--- src/rtl/loader_pkg.sv ---
// Shared types and helpers for the program loader.
package loader_pkg;

  localparam int BYTE_W = 8;

  typedef enum logic [1:0] {
    ST_IDLE  = 2'd0,
    ST_RECV  = 2'd1,
    ST_WRITE = 2'd2,
    ST_DONE  = 2'd3
  } loader_state_t;

  // Number of whole bytes needed to carry one instruction word.
  function automatic int bytes_per_word(input int instr_sz);
    return (instr_sz + BYTE_W - 1) / BYTE_W;
  endfunction

endpackage

--- src/rtl/program_loader_instr_assembler.sv ---
// Big-endian byte-to-word assembler: shifts bytes in MSB-first and
// flags the byte that completes a word.
module instr_assembler
  import loader_pkg::*;
#(
  parameter int WORD_W = 24,
  parameter int NBYTES = 3
) (
  input  logic              clk,
  input  logic              n_reset,
  input  logic              clr_i,
  input  logic              shift_i,
  input  logic [BYTE_W-1:0] byte_i,
  output logic [WORD_W-1:0] word_o,
  output logic              word_full_o
);

  localparam int SR_W  = NBYTES * BYTE_W;
  localparam int CNT_W = $clog2(NBYTES + 1);
  localparam logic [CNT_W-1:0] LAST = CNT_W'(NBYTES - 1);

  logic [SR_W-1:0]  sr_q, sr_d;
  logic [CNT_W-1:0] cnt_q, cnt_d;

  // Completion is flagged on the accepting cycle so the FSM can leave
  // RECV without an idle cycle.
  assign word_full_o = shift_i && (cnt_q == LAST);
  // Upper bits of the first byte beyond the word width fall off here.
  assign word_o      = sr_q[WORD_W-1:0];

  // Next-state for shift register and byte counter.
  always_comb begin
    sr_d  = sr_q;
    cnt_d = cnt_q;
    if (clr_i) begin
      sr_d  = '0;
      cnt_d = '0;
    end else if (shift_i) begin
      sr_d  = {sr_q[SR_W-BYTE_W-1:0], byte_i};
      cnt_d = (cnt_q == LAST) ? '0 : cnt_q + 1'b1;
    end
  end

  // Register update with synchronous active-low reset.
  always_ff @(posedge clk) begin
    if (!n_reset) begin
      sr_q  <= '0;
      cnt_q <= '0;
    end else begin
      sr_q  <= sr_d;
      cnt_q <= cnt_d;
    end
  end

endmodule

--- src/rtl/program_loader.sv ---
// Program loader: streams bytes into instruction RAM and holds the CPU
// in reset until the whole image has been written.
module program_loader
  import loader_pkg::*;
#(
  parameter  int N             = 8,
  parameter  int AddrSz        = 6,
  localparam int InstructionSz = N + 16,
  localparam int BytesPerWord  = bytes_per_word(InstructionSz)
) (
  input  logic                     clk,
  input  logic                     n_reset,
  input  logic                     start,
  input  logic [AddrSz:0]          length,
  input  logic [BYTE_W-1:0]        byte_data,
  input  logic                     byte_valid,
  output logic                     byte_ready,
  output logic                     wr_en,
  output logic [AddrSz-1:0]        wr_addr,
  output logic [InstructionSz-1:0] wr_data,
  output logic                     cpu_hold,
  output logic                     done
);

  localparam logic [AddrSz:0] LEN_MAX = {1'b1, {AddrSz{1'b0}}};

  loader_state_t     state_q, state_d;
  logic [AddrSz:0]   len_q, len_d, len_sat;
  logic [AddrSz:0]   words_q, words_d, words_inc;
  logic [AddrSz-1:0] addr_q, addr_d;
  logic              byte_ready_q, wr_en_q, done_q, cpu_hold_q;
  logic              asm_clr, asm_shift, word_full;

  assign len_sat   = (length > LEN_MAX) ? LEN_MAX : length;
  assign words_inc = words_q + 1'b1;
  // Only the registered ready qualifies a byte, so a byte presented
  // alongside start is taken no earlier than the next cycle.
  assign asm_shift = byte_valid && byte_ready_q;

  instr_assembler #(
    .WORD_W (InstructionSz),
    .NBYTES (BytesPerWord)
  ) u_asm (
    .clk         (clk),
    .n_reset     (n_reset),
    .clr_i       (asm_clr),
    .shift_i     (asm_shift),
    .byte_i      (byte_data),
    .word_o      (wr_data),
    .word_full_o (word_full)
  );

  // FSM and counter next-state.
  always_comb begin
    state_d = state_q;
    len_d   = len_q;
    words_d = words_q;
    addr_d  = addr_q;
    asm_clr = 1'b0;
    case (state_q)
      ST_IDLE, ST_DONE: begin
        if (start) begin
          asm_clr = 1'b1;
          words_d = '0;
          addr_d  = '0;
          if (length == '0) begin
            state_d = ST_DONE;
          end else begin
            len_d   = len_sat;
            state_d = ST_RECV;
          end
        end
      end
      ST_RECV: begin
        if (word_full) state_d = ST_WRITE;
      end
      ST_WRITE: begin
        // Address wraps to 0 after a full 2^AddrSz image.
        addr_d  = addr_q + 1'b1;
        words_d = words_inc;
        state_d = (words_inc == len_q) ? ST_DONE : ST_RECV;
      end
      default: state_d = ST_IDLE;
    endcase
  end

  // State and registered outputs, all decoded from the next state.
  always_ff @(posedge clk) begin
    if (!n_reset) begin
      state_q      <= ST_IDLE;
      len_q        <= '0;
      words_q      <= '0;
      addr_q       <= '0;
      byte_ready_q <= 1'b0;
      wr_en_q      <= 1'b0;
      done_q       <= 1'b0;
      cpu_hold_q   <= 1'b1;
    end else begin
      state_q      <= state_d;
      len_q        <= len_d;
      words_q      <= words_d;
      addr_q       <= addr_d;
      byte_ready_q <= (state_d == ST_RECV);
      wr_en_q      <= (state_d == ST_WRITE);
      done_q       <= (state_d == ST_DONE);
      cpu_hold_q   <= (state_d != ST_DONE);
    end
  end

  assign byte_ready = byte_ready_q;
  assign wr_en      = wr_en_q;
  assign wr_addr    = addr_q;
  assign done       = done_q;
  assign cpu_hold   = cpu_hold_q;

endmodule
--- config.mk ---
export PLATFORM = ihp-sg13g2
export DESIGN_NAME = program_loader
export DESIGN_NICKNAME = d
export VERILOG_FILES = /design/src/rtl/loader_pkg.sv /design/src/rtl/program_loader_instr_assembler.sv /design/src/rtl/program_loader.sv
export SDC_FILE = /design/constraint.sdc
export NUM_CORES = 1
export LEC_CHECK = 0
export BUFFER_PORTS_ARGS = -buffer_cell sg13g2_buf_2
export CAP_MARGIN = 0
export CORE_ASPECT_RATIO = 1.1
export CORE_UTILIZATION = 50
export CTS_CLUSTER_SIZE = 8
export DETAILED_ROUTE_END_ITERATION = 8
export MAX_ROUTING_LAYER = Metal4
export PLACE_DENSITY = 0.78
export SYNTH_ARGS = -nofsm -noshare
export SYNTH_HDL_FRONTEND = slang
export SYNTH_SLANG_ARGS = --single-unit
--- constraint.sdc ---
create_clock -name clk -period 1.1 [get_ports clk]
set_input_delay 0 -clock clk [delete_from_list [all_inputs] [get_ports clk]]
set_output_delay 0 -clock clk [all_outputs]
set_load 0.005 [all_outputs]
* Word level (Yosys, flattened, before mapping)
Cells that the tools add are included.
** Cells by class
- Bitwise operators :: 2
- Equal/unequal tests :: 10
- Reductions and logical operators :: 9
- Mux-type cells :: 13
- $add $sub $neg :: 3
- $lt $le $gt $ge :: 1
** Operators with widths (count)
- two-way mux 7 bit :: 2
- case mux 7 bit (2 select lines) :: 1
- case mux 6 bit (2 select lines) :: 1
- == test 2 bit (second input constant) :: 5
- two-way mux 2 bit :: 5
- adder 7 x 1 -> 7 bit (second input constant) :: 1
- == test 7 bit :: 1
- greater-than comparator 7 bit (second input constant) :: 1
- zero test 7 bit :: 1
- adder 6 x 1 -> 6 bit (second input constant) :: 1
- two-way mux 6 bit :: 1
- case mux 2 bit (3 select lines) :: 1
- == test 2 x 1 -> 1 bit (second input constant) :: 2
- inequality test 2 bit (second input constant) :: 2
- OR reduction 2 bit :: 2
- AND reduction 3 bit :: 1
- adder 2 x 1 -> 2 bit (second input constant) :: 1
- logical AND 1 bit :: 2
- zero test 2 bit :: 1
- two-way mux 1 bit :: 2
- NOT 1 bit :: 2
- AND reduction 2 bit :: 1
- nonzero test 2 bit :: 1
** Word-level totals
- Bits of input ports :: 19
- Logic and storage cells :: 48
- Register bits after elaboration :: 52
- Output and inout bits :: 34

* Depth between registers and ports, before layout
- Depth after elaboration :: 5
- Depth in mapped cells :: 7
- Depth with buffers taken out :: 5

* Hierarchy
A second synthesis with hierarchy kept.
** Unflattened totals
- Cell total of the unflattened synthesis :: 283
- Area, all modules :: 5042.1 µm²
** Modules (own cells, without submodules)
- program_loader :: cells each 165, area an instance 2609.0 µm², instances 1, sequential area each 1273.7 µm²
- instr_assembler :: cells each 118, area an instance 2433.1 µm², instances 1, sequential area each 1273.7 µm²

* Least setup slack after synthesis
OpenSTA, ideal clock, no wires.
- Path kind :: register to register
- Start point :: reg words_q[1]
- End point :: reg done_q, in the netlist done
- Required time :: 982 ps
- Slack :: -71 ps
- Buffers on the path :: 1
- Arrival time :: 1054 ps
- Stages on the path, launching flop included :: 7
- Clock period less this slack :: 1171 ps
- Library setup time :: 118 ps
- Path through :: dfrbpq_1 > and4_1 > buf_8 > nand3_1 > xnor2_1 > nor4_2 > a21o_1
** On the way
- Longest elaborated chain between the ends :: 5
** Ends and longest elaborated chain
- start, declared :: RTL line program_loader.sv:29 : logic [AddrSz:0] words_q, words_d, words_inc;
- start signal, assigned :: RTL line program_loader.sv:101 : words_q <= words_d;
- adder 7 x 1 -> 7 bit :: RTL line program_loader.sv:35 : assign words_inc = words_q + 1'b1;
- == test 7 bit :: RTL line program_loader.sv:81 : state_d = (words_inc == len_q) ? ST_DONE : ST_RECV;
- two-way mux 2 bit :: RTL line program_loader.sv:81
- case mux 2 bit (3 select lines) :: RTL line program_loader.sv:60 : case (state_q)
- == test 2 bit :: RTL line program_loader.sv:105 : done_q <= (state_d == ST_DONE);
- end signal, assigned :: RTL line program_loader.sv:105
- end, declared :: RTL line program_loader.sv:31 : logic byte_ready_q, wr_en_q, done_q, cpu_hold_q;
Every way passes these cells.
A chain may end at the register's enable or synchronous reset.

* Worst setup path after layout
- Start point :: reg words_q[2]
- End point :: reg state_q[1]
** On the way
- Longest elaborated chain between the ends :: 4
** Ends and longest elaborated chain
- adder 7 x 1 -> 7 bit :: RTL line program_loader.sv:35
- == test 7 bit :: RTL line program_loader.sv:81
- two-way mux 2 bit :: RTL line program_loader.sv:81
- case mux 2 bit (3 select lines) :: RTL line program_loader.sv:60
- end signal, assigned :: RTL line program_loader.sv:99 : state_q <= state_d;
- end, declared :: RTL line program_loader.sv:27 : loader_state_t state_q, state_d;
Every way passes these cells.

==> impl_metrics.xml <==
<?xml version="1.0" encoding="UTF-8"?>
<metrics>
  <group name="cts">
    <metric name="cts_tree" unit="">built</metric>
    <metric name="cts.sink_count" unit="">52</metric>
    <metric name="worst_setup_hold_path_clk_slew" unit="ns">0.05</metric>
    <metric name="h-tree-depth" unit="">3</metric>
    <metric name="clock-root-buffer" unit="">buf_4</metric>
    <metric name="clock_path_buffers" unit="">2</metric>
    <metric name="tritoncts_buffers" unit="">9</metric>
    <metric name="insertion_delay" unit="ns">0.24</metric>
  </group>
  <group name="floorplanning">
    <metric name="fp-row-count" unit="">26</metric>
    <metric name="tapcell.inserted" unit="">0</metric>
    <metric name="die_x" unit="um">126</metric>
    <metric name="core_area" unit="sq um">8920</metric>
    <metric name="die_y" unit="um">135</metric>
    <metric name="ioPinCount" unit="">53</metric>
    <metric name="start_util" unit="">0.515</metric>
    <metric name="die_area" unit="sq um">17100</metric>
  </group>
  <group name="grt">
    <metric name="grt_first_pass_wirelength" unit="um">13500</metric>
    <metric name="grt_antenna_before_repair" unit="">0</metric>
    <metric name="global_route.overflow_total" unit="">0</metric>
    <metric name="first_global_vias" unit="">2228</metric>
    <metric name="track_usage" unit="">0.0998</metric>
    <metric name="grt_max_degree" unit="">9</metric>
  </group>
  <group name="worst_setup_path">
    <metric name="worst-endpoint-arrival" unit="ns">1.22</metric>
    <metric name="crit_path_max_incr_delay" unit="ns">0.19</metric>
    <metric name="crit_type" unit="">reg -&gt; reg</metric>
    <metric name="cp-end-kind" unit="">register</metric>
    <metric name="timing.critical_path.from_type" unit="">register</metric>
    <metric name="path_max_fanout" unit="">4</metric>
    <metric name="cp_data_required_time" unit="ns">1.22</metric>
    <metric name="critical_path.top_delay_family" unit="">simple AND/OR/NAND/NOR gates</metric>
    <metric name="cp.buffers_inverters" unit="">0</metric>
    <metric name="crit_path_top_delay_cell" unit="">dfrbpq_2</metric>
    <metric name="crit_path_cell_trace" unit="">and4_1 &gt; nand3_1 &gt; xnor2_1 &gt; nor4_2 &gt; a21o_1</metric>
  </group>
  <group name="final_layout">
    <metric name="insertedDiodeCount" unit="">0</metric>
    <metric name="drive_above_1_share" unit="">0.187</metric>
    <metric name="multiInputGateArea" unit="sq um">1910</metric>
    <metric name="areaGrowthSynthToFinish" unit="%">30.6</metric>
    <metric name="fillerInstances" unit="">458</metric>
    <metric name="seq_area" unit="sq um">2560</metric>
    <metric name="numnets_final" unit="">437</metric>
    <metric name="finalNonFillerCells" unit="">423</metric>
  </group>
  <group name="logic_synthesis">
    <metric name="synthCells" unit="">273</metric>
    <metric name="synth.ff_latch_count" unit="">52</metric>
    <metric name="yosys-top-cells-area" unit="">dfrbpq_1 56%, nand2_1 10%, a21oi_1 8.5%</metric>
    <metric name="postSynthAreaPerCell" unit="sq um">16.8</metric>
    <metric name="synthDistinctLibCells" unit="">27</metric>
    <metric name="top_area_cell_type_share_of_the_netlist_area" unit="">0.555</metric>
    <metric name="synth.yosys.seq_area_share" unit="">0.555</metric>
    <metric name="ys_dominant_reg_cell" unit="">dfrbpq_1</metric>
    <metric name="yosys.area.top_type" unit="">dfrbpq_1</metric>
    <metric name="synthesis.area" unit="sq um">4590</metric>
    <metric name="synth-warning-count" unit="">1</metric>
    <metric name="synth_top_cells_by_count" unit="">66 x nand2_1, 52 x dfrbpq_1, 43 x a21oi_1, 13 x buf_1, 12 x o21ai_1</metric>
    <metric name="yosys.cell_count.top_type" unit="">nand2_1</metric>
  </group>
  <group name="timing">
    <metric name="unrepaired_setup_endpoints_after_global_routing" unit="">yes</metric>
    <metric name="fin_crit_sh" unit="">0.994</metric>
    <metric name="max_fanout_violation_count" unit="">0</metric>
    <metric name="slew_viol_final" unit="">0</metric>
    <metric name="max-slew-margin-rel" unit="">0.875</metric>
    <metric name="worst-slew-pin-transition" unit="ns">0.314</metric>
    <metric name="hold_viol_final" unit="">0</metric>
    <metric name="final_count_of_negative_setup_slack_endpoints" unit="">0</metric>
    <metric name="max_freq" unit="MHz">915</metric>
    <metric name="finalWorstPathRequiredPeriod" unit="ns">1.09</metric>
    <metric name="fin_skew" unit="ns">0.00712</metric>
  </group>
  <group name="placement">
    <metric name="place.gp.congestion" unit="">0.627</metric>
    <metric name="port_buffers" unit="">52</metric>
    <metric name="hpwlAfterDp" unit="um">6420</metric>
    <metric name="placed_cells_incl_taps" unit="">390</metric>
  </group>
  <group name="status">
    <metric name="status" unit="">completed</metric>
  </group>
  <group name="detailed_routing">
    <metric name="wl_per_cell" unit="um">20.3</metric>
    <metric name="residual_drc_count" unit="">0</metric>
    <metric name="route.final.wire_length" unit="um">8600</metric>
    <metric name="first_drt_iteration_drcs" unit="">132</metric>
    <metric name="drt.antenna.violating_nets" unit="">0</metric>
    <metric name="routed_via_density" unit="">5.04</metric>
    <metric name="detailroute.via_count" unit="">2133</metric>
    <metric name="detail_route.first_pass.iterations" unit="">4</metric>
  </group>
  <group name="pwr">
    <metric name="total_power_per_unit_cell_area" unit="nW/um^2">607</metric>
    <metric name="peakVddDrop" unit="V">0.00481</metric>
    <metric name="power.total" unit="mW">3.64</metric>
    <metric name="leakage" unit="nW">211</metric>
  </group>
  <group name="worst_hold_path">
    <metric name="hp-class" unit="">in -&gt; reg</metric>
  </group>
  <group name="run">
    <metric name="max_cap_viol_count" unit="">0</metric>
  </group>
</metrics>
==> layer usage <==
metal	global-route usage	routed length, um
Metal5	-	0
Metal2	0.192	5000
Metal3	0.106	3480
Metal4	0	114
==> placed cells by master, fill, tap and decap left out, drive strengths merged <==
cell / n
tiehi: 52
or3: 1
nand3: 7
dlygate4sd3: 13
nor4: 3
and4: 3
o21ai: 12
dfrbpq: 52
buf: 96
or2: 1
nand2b: 5
and3: 1
inv: 8
a21oi: 43
a21o: 5
and2: 10
nor2b: 8
nor2: 9
nand2: 66
nor3: 3
nand3b: 6
xnor2: 7
mux2: 5
or4: 1
a22oi: 1
xor2: 5
==> state kept, by name, summed over array words and instances, names as in the netlist <==
signal        cells
len_q             7
cpu_hold          1
wr_en             1
done              1
state_q           2
words_q           7
u_asm.cnt_q       2
byte_ready        1
wr_addr           6
u_asm.word_o     24
==> cell families after synthesis <==
kind of cell	count (synthesis)	share of synthesized area
multiplexers	5	0.0198
XOR/XNOR	12	0.0380
other	1	0.00158
AND/OR/NAND/NOR	124	0.230
flip-flops	52	0.555
AO/OA/AOI/OAI	61	0.125
buffers and inverters	18	0.0304
==> timing repair <==
action	4_1_cts	5_1_grt
endpoints found under the setup margin	2	23
gates resized for setup	1	7
hold buffers	13	0
endpoints found under the hold margin	14	0
pin swaps	0	2
setup buffers	0	4
gates cloned	0	0
==> worst min-delay path: stages <==
cell and delay (ns):
buf_2 0.08, mux2_1 0.12, and2_1 0.07
==> layout make-up <==
class	instances	area share
Sequential cell	52	0.427
Timing Repair Buffer	97	0.158
Multi-Input combinational cell	202	0.319
Clock buffer	12	0.0254
Clock inverter	4	0.00363
Tie cell	52	0.0630
Inverter	4	0.00363
==> power breakdown <==
part | internal [mW] | switching (mW)
Clock | 0.344 | 0.433
Combinational | 0.122 | 0.137
Sequential | 2.58 | 0.0168
==> path summary, 6_finish.rpt <==
kind	slack, ns	start	depth (start not counted)	to
worst max-delay path	0.007	words_q[2]	5	state_q[1]
worst min register to register	0.30	u_asm.word_o[23]	2	u_asm.word_o[23]
worst min-delay path	0.06	length[6]	3	len_q[6]
worst max register to register	0.007	words_q[2]	5	state_q[1]
==> stage by stage <==
step / hold slack [ns] / area [sq um] / setup TNS (ns) / utilization / setup slack, ns
floorplan: 0.106 / 4960 / 0 / - / 0.00601
global placement: 0.167 / 5550 / 0 / 0.623 / 0.0428
detailed placement: 0.173 / 5550 / 0 / 0.623 / 0.0203
CTS: 0.0465 / 5940 / 0 / 0.666 / 0.00438
global route: 0.0388 / 5990 / -0.301 / 0.672 / -0.0876
finish: 0.0580 / 5990 / 0 / 0.672 / 0.00669
(Power assumes the default switching activity.)
